[src/rtl/div_32_bit.sv]
// div_32_bit: signed restoring divider, z = {remainder, quotient}; DIV_BY_ZERO_DETECT_EN short-circuits b == 0
module div_32_bit #(
    parameter int WIDTH = 32
) (
    input  logic                 clk,
    input  logic                 clr_n,
    input  logic                 start,
    input  logic [WIDTH-1:0]     a,
    input  logic [WIDTH-1:0]     b,
    output logic                 busy,
    output logic                 done,
    output logic [2*WIDTH-1:0]   z,
    output logic                 div_by_zero
);
    localparam int CW = $clog2(WIDTH);
    localparam logic [CW-1:0] LAST = CW'(WIDTH - 1);
    typedef enum logic [1:0] {IDLE, CALC, FIX} state_t;
    state_t           state;
    logic [WIDTH-1:0] rem, quo, mag_b, abs_a, abs_b;
    logic [CW-1:0]    cnt;
    logic             q_neg, r_neg, dz, dz_out, zero;
    logic [WIDTH:0]   trial;
`ifdef DIV_BY_ZERO_DETECT_EN
    assign zero = b == '0;
`else
    assign zero = 1'b0;
`endif
    assign div_by_zero = dz_out;
    assign abs_a = a[WIDTH-1] ? -a : a;
    assign abs_b = b[WIDTH-1] ? -b : b;
    assign trial = {rem, quo[WIDTH-1]} - {1'b0, mag_b};
    // a zero divisor jumps straight to FIX with quotient all ones and remainder |a|, so FIX restores a
    always_ff @(posedge clk or negedge clr_n) begin
        if (!clr_n) begin
            state  <= IDLE;
            rem    <= '0;
            quo    <= '0;
            mag_b  <= '0;
            cnt    <= '0;
            q_neg  <= 1'b0;
            r_neg  <= 1'b0;
            dz     <= 1'b0;
            dz_out <= 1'b0;
            busy   <= 1'b0;
            done   <= 1'b0;
            z      <= '0;
        end else begin
            done <= 1'b0;
            case (state)
                IDLE: if (start) begin
                    rem    <= zero ? abs_a : '0;
                    quo    <= zero ? '1 : abs_a;
                    mag_b  <= abs_b;
                    q_neg  <= zero ? 1'b0 : a[WIDTH-1] ^ b[WIDTH-1];
                    r_neg  <= a[WIDTH-1];
                    cnt    <= LAST;
                    dz     <= zero;
                    dz_out <= 1'b0;
                    busy   <= 1'b1;
                    state  <= zero ? FIX : CALC;
                end
                CALC: begin
                    rem   <= trial[WIDTH] ? {rem[WIDTH-2:0], quo[WIDTH-1]} : trial[WIDTH-1:0];
                    quo   <= {quo[WIDTH-2:0], ~trial[WIDTH]};
                    cnt   <= cnt - 1'b1;
                    state <= cnt == '0 ? FIX : CALC;
                end
                FIX: begin
                    z      <= {r_neg ? -rem : rem, q_neg ? -quo : quo};
                    dz_out <= dz;
                    done   <= 1'b1;
                    busy   <= 1'b0;
                    state  <= IDLE;
                end
                default: state <= IDLE;
            endcase
        end
    end
endmodule

[config.mk]
export PLATFORM = asap7
export DESIGN_NAME = div_32_bit
export DESIGN_NICKNAME = d
export VERILOG_FILES = /design/src/rtl/div_32_bit.sv
export SDC_FILE = /design/constraint.sdc
export NUM_CORES = 1
export LEC_CHECK = 0
export BUFFER_PORTS_ARGS = -buffer_cell BUFx2_ASAP7_75t_R
export CORE_MARGIN = 1
export CORE_UTILIZATION = 50
export CORNER = TC
export CTS_CLUSTER_DIAMETER = 40
export DETAILED_ROUTE_END_ITERATION = 10
export PLACE_DENSITY = 0.82
export SLEW_MARGIN = 20
export SYNTH_ARGS = -nofsm -noshare
export SYNTH_HDL_FRONTEND = slang
export SYNTH_SLANG_ARGS = --single-unit
[constraint.sdc]
# times in ps, capacitances in fF
create_clock -name clk -period 1130 [get_ports clk]
set_input_delay 113 -clock clk [delete_from_list [all_inputs] [get_ports clk]]
set_output_delay 113 -clock clk [all_outputs]
set_load 5 [all_outputs]
[asap7_excerpts/config.mk]
# Some lines of asap7/config.mk
# A value set with ?= is a default, which the design's own settings replace.
export DONT_USE_CELLS          = *x1p*_ASAP7* *xp*_ASAP7*
export DONT_USE_CELLS          += SDF* ICG*
export IO_PLACER_H             ?= M4
export IO_PLACER_V             ?= M5
export PLACE_DENSITY ?= 0.60
export MIN_ROUTING_LAYER       ?= M2
export MIN_CLK_ROUTING_LAYER   ?= M4
export MAX_ROUTING_LAYER       ?= M7
[asap7_excerpts/tech.lef]
# Some lines of asap7/lef/asap7_tech_1x_201209.lef
LAYER M1
  TYPE ROUTING ;
  DIRECTION VERTICAL ;
  PITCH 0.036 ;
  WIDTH 0.018 ;
END M1
LAYER M2
  TYPE ROUTING ;
  DIRECTION HORIZONTAL ;
  WIDTH 0.018 ;
  PITCH 0.045 0.036 ;
END M2
LAYER M3
  TYPE ROUTING ;
  DIRECTION VERTICAL ;
  PITCH 0.036 ;
  WIDTH 0.018 ;
END M3
LAYER M4
  TYPE ROUTING ;
  DIRECTION HORIZONTAL ;
  PITCH 0.048 ;
  WIDTH 0.024 ;
END M4
LAYER M5
  TYPE ROUTING ;
  DIRECTION VERTICAL ;
  PITCH 0.048 ;
  WIDTH 0.024 ;
END M5
LAYER M6
  TYPE ROUTING ;
  DIRECTION HORIZONTAL ;
  PITCH 0.064 ;
  WIDTH 0.032 ;
END M6
LAYER M7
  TYPE ROUTING ;
  DIRECTION VERTICAL ;
  PITCH 0.064 ;
  WIDTH 0.032 ;
  TYPE ROUTING ;
  DIRECTION VERTICAL ;
END M7
# Some lines of asap7/lef/asap7sc7p5t_28_R_1x_220121a.lef
SITE asap7sc7p5t
  CLASS CORE ;
  SIZE 0.054 BY 0.270 ;
END asap7sc7p5t
[asap7_excerpts/setRC.tcl]
# Some lines of asap7/setRC.tcl
# kohm/um and fF/um, for estimates until the routed wires are extracted.
set_layer_rc -layer M2 -resistance 4.62311E-02 -capacitance 1.84542E-01
set_layer_rc -layer M3 -resistance 3.63251E-02 -capacitance 1.53955E-01
set_layer_rc -layer M4 -resistance 2.03083E-02 -capacitance 1.89434E-01
set_layer_rc -layer M5 -resistance 1.93005E-02 -capacitance 1.71593E-01
set_layer_rc -layer M6 -resistance 1.18619E-02 -capacitance 1.76146E-01
set_layer_rc -layer M7 -resistance 1.25311E-02 -capacitance 1.47030E-01
set_wire_rc -signal -resistance 3.23151E-02 -capacitance 1.73323E-01
set_wire_rc -clock -resistance 5.13971E-02 -capacitance 1.44549E-01
[asap7_excerpts/cells.lib]
/* An excerpt, not the whole library; the values are those that the flow read. Cells: for some kinds
   of gate, the type with the most total area after synthesis of run 1. It also covers part of the
   worst setup path after synthesis of run 1. Some of that path's arcs have their delay table, in
   full. Where several tables fit an arc's edges, the slowest sets its delay; tables that set no
   delay on this path are left out. Units and nominal conditions, the same in each file, are given
   once. Everything else is left out. */
/* asap7/lib/NLDM/asap7sc7p5t_AO_RVT_TT_nldm_211120.lib.gz */
library (asap7sc7p5t_AO_RVT_TT_nldm_211120) {
  delay_model : table_lookup;
  capacitive_load_unit (1,ff);
  leakage_power_unit : "1pW";
  time_unit : "1ps";
  voltage_unit : "1V";
  nom_temperature : 25;
  nom_voltage : 0.7;
  operating_conditions (PVT_0P7V_25C) {
    process : 1;
    temperature : 25;
    voltage : 0.7;
  }
  lu_table_template (delay_template_7x7_x1) {
    variable_1 : input_net_transition;
    variable_2 : total_output_net_capacitance;
  }
  cell (AO21x1_ASAP7_75t_R) {
    area : 0.08748;
    leakage_power () {
      value : 121.333;
    }
    pin (Y) {
      direction : output;
      function : "(A1 * A2) + (B)";
      max_capacitance : 46.08;
    }
    pin (A1) {
      direction : input;
      capacitance : 0.556025;
      rise_capacitance : 0.556025;
      fall_capacitance : 0.547479;
    }
    pin (A2) {
      direction : input;
      capacitance : 0.57002;
      rise_capacitance : 0.57002;
      fall_capacitance : 0.56961;
    }
    pin (B) {
      direction : input;
      capacitance : 0.570737;
      rise_capacitance : 0.56451;
      fall_capacitance : 0.570737;
    }
  }
  cell (AO221x1_ASAP7_75t_R) {
    area : 0.1458;
    pin (Y) {
      direction : output;
      function : "(A1 * A2) + (B1 * B2) + (C)";
      max_capacitance : 46.08;
      timing () {
        related_pin : "B2";
        timing_sense : positive_unate;
        timing_type : combinational;
        when : "(A1 * !A2 * B1 * !C)";
        cell_fall (delay_template_7x7_x1) {
          index_1 ("5, 10, 20, 40, 80, 160, 320");
          index_2 ("0.72, 1.44, 2.88, 5.76, 11.52, 23.04, 46.08");
          values ( \
            "27.4815, 31.0842, 37.031, 47.3504, 66.5063, 103.988, 178.705", \
            "28.7274, 32.323, 38.2752, 48.5892, 67.7418, 105.237, 179.954", \
            "31.5795, 35.1808, 41.1322, 51.4441, 70.6053, 108.109, 182.826", \
            "37.4511, 41.0643, 47.0071, 57.3157, 76.4783, 113.978, 188.697", \
            "46.1815, 49.9456, 56.0255, 66.5687, 85.921, 123.458, 198.176", \
            "58.1104, 62.0602, 68.2256, 78.9749, 98.3479, 136.295, 211.041", \
            "74.079, 78.5137, 85.2404, 96.1473, 115.476, 153.167, 228.291" \
          );
        }
      }
    }
    pin (A1) {
      direction : input;
      capacitance : 0.47191;
      rise_capacitance : 0.464921;
      fall_capacitance : 0.47191;
    }
    pin (A2) {
      direction : input;
      capacitance : 0.437606;
      rise_capacitance : 0.435392;
      fall_capacitance : 0.437606;
    }
    pin (B1) {
      direction : input;
      capacitance : 0.517836;
      rise_capacitance : 0.517645;
      fall_capacitance : 0.517836;
    }
    pin (B2) {
      direction : input;
      capacitance : 0.484954;
      rise_capacitance : 0.484954;
      fall_capacitance : 0.479405;
    }
    pin (C) {
      direction : input;
      capacitance : 0.481658;
      rise_capacitance : 0.475252;
      fall_capacitance : 0.481658;
    }
  }
}
/* asap7/lib/NLDM/asap7sc7p5t_OA_RVT_TT_nldm_211120.lib.gz */
library (asap7sc7p5t_OA_RVT_TT_nldm_211120) {
  lu_table_template (delay_template_7x7_x1) {
    variable_1 : input_net_transition;
    variable_2 : total_output_net_capacitance;
  }
  cell (OA21x2_ASAP7_75t_R) {
    area : 0.10206;
    pin (Y) {
      direction : output;
      function : "(A1 * B) + (A2 * B)";
      max_capacitance : 92.16;
      timing () {
        related_pin : "A2";
        timing_sense : positive_unate;
        timing_type : combinational;
        cell_fall (delay_template_7x7_x1) {
          index_1 ("5, 10, 20, 40, 80, 160, 320");
          index_2 ("1.44, 2.88, 5.76, 11.52, 23.04, 46.08, 92.16");
          values ( \
            "23.7496, 27.2029, 32.9431, 43.0255, 62.0723, 99.6304, 174.522", \
            "25.1128, 28.5773, 34.3032, 44.415, 63.4473, 101.005, 175.893", \
            "28.2634, 31.7266, 37.4671, 47.5623, 66.6215, 104.268, 179.098", \
            "34.282, 37.7652, 43.53, 53.5663, 72.6427, 110.264, 185.039", \
            "42.9291, 46.6267, 52.5942, 62.9456, 82.053, 119.585, 194.456", \
            "55.0393, 59.0121, 65.3016, 75.7632, 95.0174, 132.842, 207.39", \
            "71.4792, 75.9554, 82.7653, 93.5677, 112.82, 150.28, 225.441" \
          );
        }
      }
    }
    pin (A1) {
      direction : input;
      capacitance : 0.554684;
      rise_capacitance : 0.547145;
      fall_capacitance : 0.554684;
    }
    pin (A2) {
      direction : input;
      capacitance : 0.584891;
      rise_capacitance : 0.583924;
      fall_capacitance : 0.584891;
    }
    pin (B) {
      direction : input;
      capacitance : 0.572654;
      rise_capacitance : 0.572654;
      fall_capacitance : 0.565111;
    }
  }
}
/* asap7/lib/NLDM/asap7sc7p5t_SEQ_RVT_TT_nldm_220123.lib */
library (asap7sc7p5t_SEQ_RVT_TT_nldm_220123) {
  cell (DFFASRHQNx1_ASAP7_75t_R) {
    area : 0.37908;
    leakage_power () {
      value : 288.555;
    }
    pin (QN) {
      direction : output;
      function : "IQN";
      max_capacitance : 46.08;
    }
    pin (CLK) {
      direction : input;
      capacitance : 0.462899;
      rise_capacitance : 0.462899;
      fall_capacitance : 0.461096;
    }
    pin (D) {
      direction : input;
      capacitance : 0.561679;
      rise_capacitance : 0.561679;
      fall_capacitance : 0.558755;
    }
    pin (RESETN) {
      direction : input;
      capacitance : 0.73979;
      rise_capacitance : 0.73979;
      fall_capacitance : 0.737324;
    }
    pin (SETN) {
      direction : input;
      capacitance : 1.07945;
      rise_capacitance : 1.07724;
      fall_capacitance : 1.07945;
    }
    ff (IQN,IQNN) {
      clear : "!SETN";
      clocked_on : "CLK";
      next_state : "!D";
      preset : "!RESETN";
    }
  }
}
/* asap7/lib/NLDM/asap7sc7p5t_SIMPLE_RVT_TT_nldm_211120.lib.gz */
library (asap7sc7p5t_SIMPLE_RVT_TT_nldm_211120) {
  lu_table_template (delay_template_7x7_x1) {
    variable_1 : input_net_transition;
    variable_2 : total_output_net_capacitance;
  }
  cell (AND2x2_ASAP7_75t_R) {
    area : 0.08748;
    leakage_power () {
      value : 149.786;
    }
    pin (Y) {
      direction : output;
      function : "(A * B)";
      max_capacitance : 92.16;
    }
    pin (A) {
      direction : input;
      capacitance : 0.483326;
      rise_capacitance : 0.483326;
      fall_capacitance : 0.470103;
    }
    pin (B) {
      direction : input;
      capacitance : 0.526322;
      rise_capacitance : 0.526025;
      fall_capacitance : 0.526322;
    }
  }
  cell (OR5x1_ASAP7_75t_R) {
    area : 0.11664;
    pin (Y) {
      direction : output;
      function : "(A) + (B) + (C) + (D) + (E)";
      max_capacitance : 46.08;
      timing () {
        related_pin : "E";
        timing_sense : positive_unate;
        timing_type : combinational;
        cell_fall (delay_template_7x7_x1) {
          index_1 ("5, 10, 20, 40, 80, 160, 320");
          index_2 ("0.72, 1.44, 2.88, 5.76, 11.52, 23.04, 46.08");
          values ( \
            "45.4282, 49.9858, 57.2298, 69.0952, 89.6148, 127.793, 202.651", \
            "46.5301, 51.051, 58.3369, 70.1981, 90.7104, 128.885, 203.747", \
            "48.4148, 52.9409, 60.2208, 72.0801, 92.6114, 130.787, 205.631", \
            "51.6454, 56.1852, 63.4548, 75.3126, 95.836, 134.026, 208.878", \
            "56.4926, 61.1164, 68.4875, 80.4544, 101.062, 139.182, 214.048", \
            "62.7173, 67.5539, 75.1443, 87.3886, 108.389, 146.953, 221.826", \
            "71.0968, 76.2651, 84.3625, 97.1768, 118.579, 157.382, 232.573" \
          );
        }
      }
    }
    pin (A) {
      direction : input;
      capacitance : 0.516661;
      rise_capacitance : 0.516661;
      fall_capacitance : 0.515297;
    }
    pin (B) {
      direction : input;
      capacitance : 0.469667;
      rise_capacitance : 0.458156;
      fall_capacitance : 0.469667;
    }
    pin (C) {
      direction : input;
      capacitance : 0.468006;
      rise_capacitance : 0.456165;
      fall_capacitance : 0.468006;
    }
    pin (D) {
      direction : input;
      capacitance : 0.468636;
      rise_capacitance : 0.457041;
      fall_capacitance : 0.468636;
    }
    pin (E) {
      direction : input;
      capacitance : 0.505944;
      rise_capacitance : 0.493509;
      fall_capacitance : 0.505944;
    }
  }
  cell (XNOR2x2_ASAP7_75t_R) {
    area : 0.16038;
    leakage_power () {
      value : 236.537;
    }
    pin (Y) {
      direction : output;
      function : "(A * B) + (!A * !B)";
      max_capacitance : 92.16;
    }
    pin (A) {
      direction : input;
      capacitance : 0.972655;
      rise_capacitance : 0.968393;
      fall_capacitance : 0.972655;
    }
    pin (B) {
      direction : input;
      capacitance : 0.940348;
      rise_capacitance : 0.940348;
      fall_capacitance : 0.83577;
    }
  }
}
* The excerpt's cells in the synthesized netlist of run 1
** Instances and area
- DFFASRHQNx1 :: number 171, total area 64.823 um^2
- XNOR2x2 :: number 123, total area 19.727 um^2
- AO21x1 :: number 156, total area 13.647 um^2
- AND2x2 :: number 108, total area 9.448 um^2
- OA21x2 :: number 90, total area 9.185 um^2
- AO221x1 :: number 33, total area 4.811 um^2
- OR5x1 :: number 7, total area 0.816 um^2
- types not in the excerpt (34) :: number 707, total area 67.447 um^2
- all cells :: number 1395, total area 189.904 um^2

* Worst setup path after synthesis of run 1, arc by arc
Ideal clock, no wire load.
** Start of the path
- Path type :: input -> register
- Input arrival :: 113.0 ps
** Arcs
- OR5x1 :: pins E -> Y, edge in and out fall -> fall, input transition 0.0 ps, output load 2.17 fF, arc delay 52.6 ps
- OR5x1 :: pins E -> Y, edge in and out fall -> fall, input transition 26.7 ps, output load 2.17 fF, arc delay 57.7 ps
- OR5x1 :: pins E -> Y, edge in and out fall -> fall, input transition 26.7 ps, output load 2.74 fF, arc delay 60.6 ps
- OR3x1 :: pins B -> Y, edge in and out fall -> fall, input transition 30.6 ps, output load 2.11 fF, arc delay 39.7 ps
- OR4x1 :: pins D -> Y, edge in and out fall -> fall, input transition 21.4 ps, output load 3.37 fF, arc delay 52.3 ps
- OA21x2 :: pins A2 -> Y, edge in and out fall -> fall, input transition 31.9 ps, output load 1.52 fF, arc delay 32.0 ps
- XNOR2x1 :: pins B -> Y, edge in and out fall -> fall, input transition 12.0 ps, output load 0.48 fF, arc delay 19.1 ps
- AO221x1 :: pins B2 -> Y, edge in and out fall -> fall, input transition 10.2 ps, output load 1.25 fF, arc delay 31.4 ps
- OAI21x1 :: pins B -> Y, edge in and out fall -> rise, input transition 16.0 ps, output load 0.56 fF, arc delay 8.7 ps
** End of the path
- Arrival :: 467.1 ps
- Required time :: 1101.6 ps
- Path slack :: 634.5 ps

==> reports/qor.yml, run 1 <==
status: "finished, final reports clean"
drt-wirelength-per-cell_um: 2.243
io_buffer_count: 132
wl_m4_um: 484
vias: 14100
die_w_um: 21.49
final_cell_count_no_fill: 1802
crit-reg2reg-launch: "rem[0]$_DFFE_PN0P_"
gp_congestion: 0.6275
multi_input_area_um2: 113.1
grt_pass1_wl_mm: 6.297
rows: 71
numCtsBuffers: 17
critPathSlowestCell: "DFFASRHQNx1"
ys_seq_area_frac: 0.3413
critPathKind: "reg -> reg"
dp_cells: 1766
cp.arrival_ps: 624
finClkSkew_ps: 6.164
initial_core_util: 0.5096
finalSetupViolCount: 0
m2_length_mm: 1.591
crit_path_start_kind: "flop"
worst_slew_pin_slew_ps: 235.4
synth_area_um2: 189.9
fmax_ghz: 1.800
die_area_um2: 461.7
syn_to_final_growth_pct: 11.77
slew_viol_final: 0
drt_pass1_iterations: 4
end_kind: "flop"
ant_nets: 0
clock_sinks: 171
vias_per_cell: 7.827
drcViolationCount: 0
ios: 134
post-cts-setup-buffers: 0
drt_iter0_drc: 466
cts_hold_buf: 0
post-route-util: 0.5696
ys_ff_latch: 171
grt_use_total: 0.1051
mostFrequentLayoutCells: "DFFASRHQNx1, TIEHIx1, AO21x1"
dr_wl_m3_mm: 1.849
dpl-instance-area_um2: 206.0
cts.clk_slew.worst_paths_ps: 17
dpl.hpwl_mm: 3.105
slew_headroom: 0.2643
seqCellArea_um2: 64.82
crit_required_ps: 1199
layout_min_cycle_time_ps: 555.6
fin_area_um2: 212.3
ir_worst_vdd_mv: 2.682
syn_inst: 1395
totalWireLength_mm: 4.042
coreArea_um2: 372.7
fin_setup_tns_ps: 0
htreeDepth: 4
hold_viol: 0
yosys_warnings: 1
fin_nets: 1715
synthFlopType: "DFFASRHQNx1"
rsz0062_at_grt: "no"
diodes: 0
n_fill_cell: 1966
insertion_delay_ps: 88
p_leak_nw: 151.2
grt_max_degree: 106
final_layout_size_suffix_gt1_frac: 0.3657
hold_class: "in -> async"
path_cells: "INVx1, FAx1, INVx1, MAJx2, MAJx2, AO22x1, AOI21x1, OA211x2, XNOR2x2, BUFx16f, BUFx16f, AND5x1, AO211x2"
gr-total-overflow: 0
power_density_nw_per_um2: 7058
postSynthAreaPerCell_um2: 0.1361
synth_cell_types: 41
async_flop_share: 1.000
drv_cap: 0
cts_root_buf: "BUFx4"
grt_pass1_vias: 12170
crit_fanout: 23
clock_path_buffers: 2
p_total_mw: 1.498
die_h_um: 21.49
timing.final.crit_share: 0.4917
cts_tree: "done"
slowest_delay_ps: 81
ctsResizeCount: 0
crit_start: "rem[0]$_DFFE_PN0P_"
cell families (layout without fill, tap and decap cells):
group | count (synthesis) | count (layout) | synth area share
buffers and inverters | 219 | 314 | 0.06280
AO/OA/AOI/OAI | 425 | 425 | 0.2478
adder cells (fa/ha/maj) | 17 | 17 | 0.01213
AND/OR/NAND/NOR | 399 | 399 | 0.1983
other | 2 | 172 | 0.0004607
XOR/XNOR | 162 | 162 | 0.1371
flip-flops | 171 | 171 | 0.3413
metal layers:
| layer | vias to the layer above | GRT usage | share of wire |
|---|---|---|---|
| M7 | - | 0 | 0 |
| M6 | 0 | 0 | 0 |
| M5 | 0 | 0.02788 | 0.029 |
| M4 | 107 | 0.02552 | 0.12 |
| M3 | 1082 | 0.1902 | 0.46 |
| M2 | 7715 | 0.2756 | 0.39 |
| M1 | 5200 | - | - |
cell usage after synthesis, drive strengths merged (33+ instances only):
library cell  instances  area, um2
INV                 139      6.080
XNOR2               127      20.43
OAI21                36      4.199
AND2                108      9.448
AO21                156      13.65
BUF                  80      5.847
OR3                  53      4.636
NAND2                49      4.287
OA21                 90      9.185
DFFASRHQN           171      64.82
XOR2                 35      5.613
AND3                 68      5.949
AO32                 34      3.966
AO221                33      4.811
worst max-delay path: cells and delay by family (launching register included):
kind | cells | cell delay (ps)
xor+xnor | 1 | 49
simple gates | 1 | 45
fa+ha+maj | 3 | 100
compound gates | 4 | 122
flops | 1 | 81
buf+inv | 4 | 120
registers in the layout, indices dropped and copies added, names as in the netlist:
register and count:
z 64, mag_b 32, quo 32, rem 32, cnt 5, state 2
busy 1, done 1, q_neg 1, r_neg 1
layout make-up:
type                    count  area share
well taps                 142     0.01951
multi-input cells        1003      0.5327
clock inverters            11    0.006869
tie cells                 172     0.03544
repair buffers            143     0.05303
clock buffers              21     0.01834
flip-flops and latches    171      0.3054
inverters                 139     0.02871
final timing paths:
check / endpoint / slack [ps] / cells past startpoint
setup / recovery: rem[29]$_DFFE_PN0P_ / 574 / 13
hold / removal: quo[8]$_DFFE_PN0P_ / 44 / 1
setup reg to reg: rem[29]$_DFFE_PN0P_ / 574 / 13
hold reg to reg: cnt[3]$_DFFE_PN0P_ / 58 / 1
max in group asynchronous: z[53]$_DFFE_PN0P_ / 928 / 2
min in group clk: mag_b[25]$_DFFE_PN0P_ / 53 / 3
where the power goes:
| group | switching [mW] | internal, mW | total [mW] |
|---|---|---|---|
| Sequential | 0.106 | 0.260 | 0.366 |
| Combinational | 0.464 | 0.520 | 0.984 |
| Clock | 0.0720 | 0.0755 | 0.147 |
stage by stage:
step | setup WS (ps) | hold WS [ps]
2_1_floorplan | 634.5 | 54.90
3_3_place_gp | 562.2 | 56.04
3_5_place_dp | 548.7 | 58.22
4_1_cts | 543.3 | 49.99
5_1_grt | 551.7 | 41.14
6_report | 574.4 | 44.22
No activity file was read; power rests on OpenSTA's default activity.
==> run 2: changes to the inputs <==
==> constraint.sdc (replaced) <==
# times in ps, capacitances in fF
create_clock -name clk -period 555 [get_ports clk]
set_input_delay 55.5 -clock clk [delete_from_list [all_inputs] [get_ports clk]]
set_output_delay 55.5 -clock clk [all_outputs]
set_load 5 [all_outputs]
==> run 2 against run 1 <==
Effect of this change: power increased by 100%; first-iteration DRC count decreased by 10%; via count decreased by 0.11%; final cell count increased by 0.72%; clock skew increased by 0.38 ps; utilization increased by 0.46 points; sequential cell count unchanged; sequential power increased by 100%; global-route usage about the same; design area increased by 0.81%; clock-buffer cell count unchanged; critical path type unchanged.
==> reports/qor.yml, run 2 (synthesized netlist as in run 1, its figures left out) <==
crit-reg2reg-launch: "mag_b[0]$_DFFE_PN0P_"  # was rem[0]$_DFFE_PN0P_
hold_class: "in -> async"  # unchanged
grt_max_degree: 90  # was 106
status: "finished, final reports clean"  # unchanged
reg2reg_to: "rem[11]$_DFFE_PN0P_"  # was rem[29]$_DFFE_PN0P_
cts_tree: "done"  # unchanged
end_kind: "flop"  # unchanged
largest_reg_flops: 64  # unchanged
numCtsBuffers: 17  # unchanged
grt_pass1_wl_mm: 6.346  # was 6.297 mm
crit_required_ps: 621  # was 1199 ps
htreeDepth: 4  # unchanged
drt_iter0_drc: 419  # was 466
pre_cts_ws_ps: 63.56  # was 548.7 ps
cts_root_buf: "BUFx4"  # unchanged
grt_use_total: 0.1053  # was 0.1051
rsz0062_at_grt: "no"  # unchanged
post-cts-setup-buffers: 0  # unchanged
clock_sinks: 171  # unchanged
gp_congestion: 0.6135  # was 0.6275
critPathKind: "reg -> reg"  # unchanged
cts_hold_buf: 4  # was 0
crit_family: "compound AO/OA/AOI/OAI gates"  # unchanged
n_fill_cell: 1805  # was 1,966
cp.arrival_ps: 566  # was 624 ps
layout_setup_ws_ps: 55.25  # was 574.4 ps
slowest_delay_ps: 73  # was 81 ps
diodes: 0  # unchanged
p_leak_nw: 153.9  # was 151.2 nW
initial_core_util: 0.5096  # unchanged
holdWs_ps: 4.314  # was 44.22 ps
vias_per_cell: 7.762  # was 7.827
path_cells: "INVx1, NAND2x1, FAx1, INVx1, MAJx2, MAJx2, AO22x1, AOI21x1, OA211x2, XNOR2x2, BUFx3, NAND3x1, AO32x1"  # was INVx1, FAx1, INVx1, MAJx2, MAJx2, AO22x1, AOI21x1, OA211x2, XNOR2x2, BUFx16f, BUFx16f, AND5x1, AO211x2
die_area_um2: 461.7  # unchanged
fin_nets: 1728  # was 1,715
worst_slew_pin_slew_ps: 192.1  # was 235.4 ps
ir_worst_vdd_mv: 6.237  # was 2.682 mV
ff2ff_path_depth: 13  # unchanged
fmax_ghz: 2.001  # was 1.800 GHz
final_layout_size_suffix_gt1_frac: 0.3706  # was 0.3657
fin_setup_tns_ps: 0  # unchanged
mostFrequentLayoutCells: "DFFASRHQNx1, TIEHIx1, AO21x1"  # unchanged
finClkSkew_ps: 6.547  # was 6.164 ps
layout_min_cycle_time_ps: 499.8  # was 555.6 ps
ant_nets: 0  # unchanged
slew_viol_final: 0  # unchanged
syn_to_final_growth_pct: 12.68  # was 11.77%
crit_buf_inv: 3  # was 4
reg2reg_slack_ps: 55  # was 574 ps
crit_fanout: 24  # was 23
crit_path_start_kind: "flop"  # unchanged
ios: 134  # unchanged
clock_path_buffers: 2  # unchanged
cts.clk_slew.worst_paths_ps: 19  # was 17 ps
gr-total-overflow: 0  # unchanged
die_w_um: 21.49  # unchanged
grt_pass1_vias: 12190  # was 12,170
rows: 71  # unchanged
die_h_um: 21.49  # unchanged
critPathSlowestCell: "DFFASRHQNx1"  # unchanged
vias: 14090  # was 14,100
dpl.hpwl_mm: 3.115  # was 3.105 mm
slew_headroom: 0.3996  # was 0.2643
power_density_nw_per_um2: 14230  # was 7058 nW/um2
timing.final.crit_share: 0.9005  # was 0.4917
finalSetupViolCount: 0  # unchanged
insertion_delay_ps: 87  # was 88 ps
coreArea_um2: 372.7  # unchanged
totalWireLength_mm: 4.031  # was 4.042 mm
drt-wirelength-per-cell_um: 2.221  # was 2.243 um
drt_pass1_iterations: 4  # unchanged
drcViolationCount: 0  # unchanged
hold_viol: 0  # unchanged
io_buffer_count: 132  # unchanged
regMostFlops: "z"  # unchanged
drv_cap: 0  # unchanged
ctsResizeCount: 0  # unchanged
==> run 2: cell count changes in the layout (fill, tap and decap cells not counted), sizes merged <==
cell  before  now
BUF      164  177
==> run 2: report_power, final <==
part           switching, mW  internal (mW)  total (mW)  leakage, nW
logic                  0.948           1.04        1.98          118
registers              0.210          0.529       0.739         28.5
clock network          0.154          0.169       0.322         7.74
==> run 2: worst min-delay path, cell delays in order <==
cell	delay [ps]
BUFx2	13
BUFx4	23
BUFx24	26
==> run 2: metal layers <==
layer / global-route usage / up-vias / wire [um]
M4: 0.02586 / 101 / 495
M7: 0 / - / 0
M2: 0.2805 / 7692 / 1611
M6: 0 / 0 / 0
M3: 0.1885 / 1070 / 1811
M5: 0.02604 / 0 / 114
M1: - / 5225 / -
==> run 2: worst max-delay path by stage <==
stage                          endpoint            startpoint  slack (ps)  cells after the start
floorplan           rem[11]$_DFFE_PN0P_    rem[0]$_DFFE_PN0P_         105                     13
global placement    rem[12]$_DFFE_PN0P_  mag_b[0]$_DFFE_PN0P_          70                     13
detailed placement   rem[7]$_DFFE_PN0P_  mag_b[0]$_DFFE_PN0P_          64                     13
CTS                 rem[11]$_DFFE_PN0P_  mag_b[0]$_DFFE_PN0P_          61                     13
global route        rem[10]$_DFFE_PN0P_  mag_b[0]$_DFFE_PN0P_          40                     13
finish              rem[11]$_DFFE_PN0P_  mag_b[0]$_DFFE_PN0P_          55                     13
==> run 2: final cells by class <==
cell class / count / area, um2 / share of cell area
flip-flops and latches: 171 / 64.82 / 0.3029
clock buffers: 21 / 4.184 / 0.01956
repair buffers: 156 / 12.55 / 0.05867
tie cells: 172 / 7.523 / 0.03516
clock inverters: 11 / 1.589 / 0.007427
multi-input cells: 1003 / 113.1 / 0.5284
inverters: 139 / 6.094 / 0.02848
well taps: 142 / 4.141 / 0.01935
==> run 2: stage by stage <==
stage	total power, mW	utilization	instance area (um2)	instances
finish	3.045	0.5742	214.0	1815
CTS	3.026	0.5716	213.0	1812
global route	3.143	0.5742	214.0	1815
detailed placement	2.705	0.5554	207.0	1776
global placement	2.677	0.5554	207.0	1776
floorplan	2.496	-	197.3	1565
==> run 3: changes to the inputs <==
--- a/config.mk
+++ b/config.mk
@@ -6,12 +6,14 @@
 export NUM_CORES = 1
 export LEC_CHECK = 0
 export BUFFER_PORTS_ARGS = -buffer_cell BUFx2_ASAP7_75t_R
+export CELL_PAD_IN_SITES_DETAIL_PLACEMENT = 0
+export CELL_PAD_IN_SITES_GLOBAL_PLACEMENT = 1
 export CORE_MARGIN = 1
-export CORE_UTILIZATION = 50
+export CORE_UTILIZATION = 49
 export CORNER = TC
 export CTS_CLUSTER_DIAMETER = 40
 export DETAILED_ROUTE_END_ITERATION = 10
-export PLACE_DENSITY = 0.82
+export PLACE_DENSITY = 0.94
 export SLEW_MARGIN = 20
 export SYNTH_ARGS = -nofsm -noshare
 export SYNTH_HDL_FRONTEND = slang
==> run 3 against run 2 <==
Effect of this change: maximum frequency down 3.6%; wire length up 2.4%; global-route usage about the same; clock power down 6.5%; hold slack worse by 2.1 ps; final cell count up 0.28%; first-iteration DRC count up 26%; clock-buffer cell count down 3; power about the same; via count down 0.77%; sequential share of layout area about the same; critical endpoint is now rem[13]$_DFFE_PN0P_; largest cell class unchanged.
==> reports/qor.yml, run 3 (synthesized netlist as in run 1, its figures left out) <==
cp.arrival_ps: 586  # was 566 ps
ios: 134  # unchanged
p_leak_nw: 152.9  # was 153.9 nW
finalSetupViolCount: 0  # unchanged
worst_slew_pin_slew_ps: 192.1  # about the same
io_buffer_count: 132  # unchanged
fin_nets: 1732  # was 1,728
totalWireLength_mm: 4.127  # was 4.031 mm
end_kind: "flop"  # unchanged
critPathSlowestCell: "DFFASRHQNx1"  # unchanged
ctsResizeCount: 0  # unchanged
final_cell_count_no_fill: 1820  # was 1,815
hold_viol: 0  # unchanged
htreeDepth: 4  # unchanged
coreArea_um2: 382.1  # was 372.7 um2
grt_pass1_vias: 12300  # was 12,190
clock_sinks: 171  # unchanged
rows: 72  # was 71
hold_class: "in -> async"  # unchanged
gr-total-overflow: 0  # unchanged
path_cells: "INVx1, NAND2x1, FAx1, INVx1, MAJx2, MAJx2, AO22x1, AOI21x1, OA211x2, XNOR2x2, BUFx3, NAND3x1, AO32x1"  # unchanged
insertion_delay_ps: 90  # was 87 ps
fin_setup_tns_ps: 0  # unchanged
initial_core_util: 0.4970  # was 0.5096
n_fill_cell: 1992  # was 1,805
fin_area_um2: 214.0  # about the same
grt_max_degree: 120  # was 90
largest_reg_flops: 64  # unchanged
regMostFlops: "z"  # unchanged
fmax_ghz: 1.929  # was 2.001 GHz
pre_cts_ws_ps: 45.71  # was 63.56 ps
holdWs_ps: 2.194  # was 4.314 ps
drt_pass1_iterations: 4  # unchanged
critPathKind: "reg -> reg"  # unchanged
dp_cells: 1783  # was 1,776
finClkSkew_ps: 8.812  # was 6.547 ps
ir_worst_vdd_mv: 5.083  # was 6.237 mV
numCtsBuffers: 17  # unchanged
die_area_um2: 470.3  # was 461.7 um2
rsz0062_at_grt: "no"  # unchanged
grt_pass1_wl_mm: 6.514  # was 6.346 mm
mostFrequentLayoutCells: "DFFASRHQNx1, TIEHIx1, AO21x1"  # unchanged
drt_iter0_drc: 530  # was 419
cts_tree: "done"  # unchanged
crit_family: "compound AO/OA/AOI/OAI gates"  # unchanged
die_h_um: 21.69  # was 21.49 um
drt-wirelength-per-cell_um: 2.268  # was 2.221 um
crit_fanout: 24  # unchanged
dpl-instance-area_um2: 207.5  # was 207.0 um2
final_layout_size_suffix_gt1_frac: 0.3717  # was 0.3706
slowest_delay_ps: 73  # about the same
drcViolationCount: 0  # unchanged
diodes: 0  # unchanged
crit_buf_inv: 3  # unchanged
vias: 13980  # was 14,090
slew_viol_final: 0  # unchanged
syn_to_final_growth_pct: 12.69  # was 12.68%
crit_required_ps: 622  # was 621 ps
crit_path_start_kind: "flop"  # unchanged
dpl.hpwl_mm: 3.212  # was 3.115 mm
status: "finished, final reports clean"  # unchanged
clock_path_buffers: 2  # unchanged
cts.clk_slew.worst_paths_ps: 20  # was 19 ps
layout_setup_ws_ps: 36.53  # was 55.25 ps
layout_min_cycle_time_ps: 518.5  # was 499.8 ps
p_total_mw: 3.043  # was 3.045 mW
die_w_um: 21.69  # was 21.49 um
gp_congestion: 0.5934  # was 0.6135
vias_per_cell: 7.681  # was 7.762
post-route-util: 0.5601  # was 0.5742
cts_root_buf: "BUFx4"  # unchanged
slew_headroom: 0.3998  # was 0.3996
power_density_nw_per_um2: 14220  # was 14,230 nW/um2
timing.final.crit_share: 0.9342  # was 0.9005
grt_use_total: 0.1053  # about the same
ant_nets: 0  # unchanged
drv_cap: 0  # unchanged
==> run 3: cell count changes in the layout (fill, tap and decap cells not counted), sizes merged <==
cell and delta:
CKINVDC +2, BUF +1
==> run 3: path summary, 6_finish.rpt <==
| path | start | end | slack [ps] | depth (start not counted) |
|---|---|---|---|---|
| worst max-delay path | mag_b[0]$_DFFE_PN0P_ | rem[13]$_DFFE_PN0P_ | 37 | 13 |
| worst min-delay path | clr_n | quo[17]$_DFFE_PN0P_ | 2 | 3 |
| worst max register to register | mag_b[0]$_DFFE_PN0P_ | rem[13]$_DFFE_PN0P_ | 37 | 13 |
| worst min register to register | cnt[3]$_DFFE_PN0P_ | cnt[3]$_DFFE_PN0P_ | 58 | 1 |
| max in group asynchronous | clr_n | z[30]$_DFFE_PN0P_ | 428 | 4 |
| min in group clk | b[22] | mag_b[31]$_DFFE_PN0P_ | 6 | 3 |
==> run 3: per-layer routing <==
metal	track usage	up-vias	wire length [um]
M1	-	5235	-
M2	0.2814	7649	1701
M3	0.1840	989	1808
M4	0.02893	105	485
M5	0.02708	2	131
M6	0	0	0
M7	0	-	0
==> run 3: cell type report <==
cell class              instances  area [um2]  share of cell area
multi-input cells            1003       113.1              0.5283
flip-flops and latches        171       64.82              0.3029
repair buffers                160       12.55             0.05866
tie cells                     172       7.523             0.03515
inverters                     139       6.094             0.02848
well taps                     144       4.199             0.01962
clock buffers                  18       3.572             0.01669
clock inverters                13       2.172             0.01015
==> run 3: worst register-to-register path, delay by kind of cell, from the launching register on <==
kind,cells,stage delay [ps]
compound gates,4,124
buf+inv,3,96
fa+ha+maj,3,92
flops,1,73
xor+xnor,1,61
simple gates,2,52
==> run 3: power breakdown <==
part / switching (mW) / internal, mW / leakage, nW
combinational: 0.967 / 1.04 / 117
sequential: 0.202 / 0.529 / 28.5
clock: 0.153 / 0.148 / 6.97
==> run 3: repair_timing <==
action | 4_1_cts | 5_1_grt
hold buffers | 4 | 1
endpoints found under the setup margin | 0 | 0
setup buffers | 0 | 0
endpoints found under the hold margin | 3 | 31
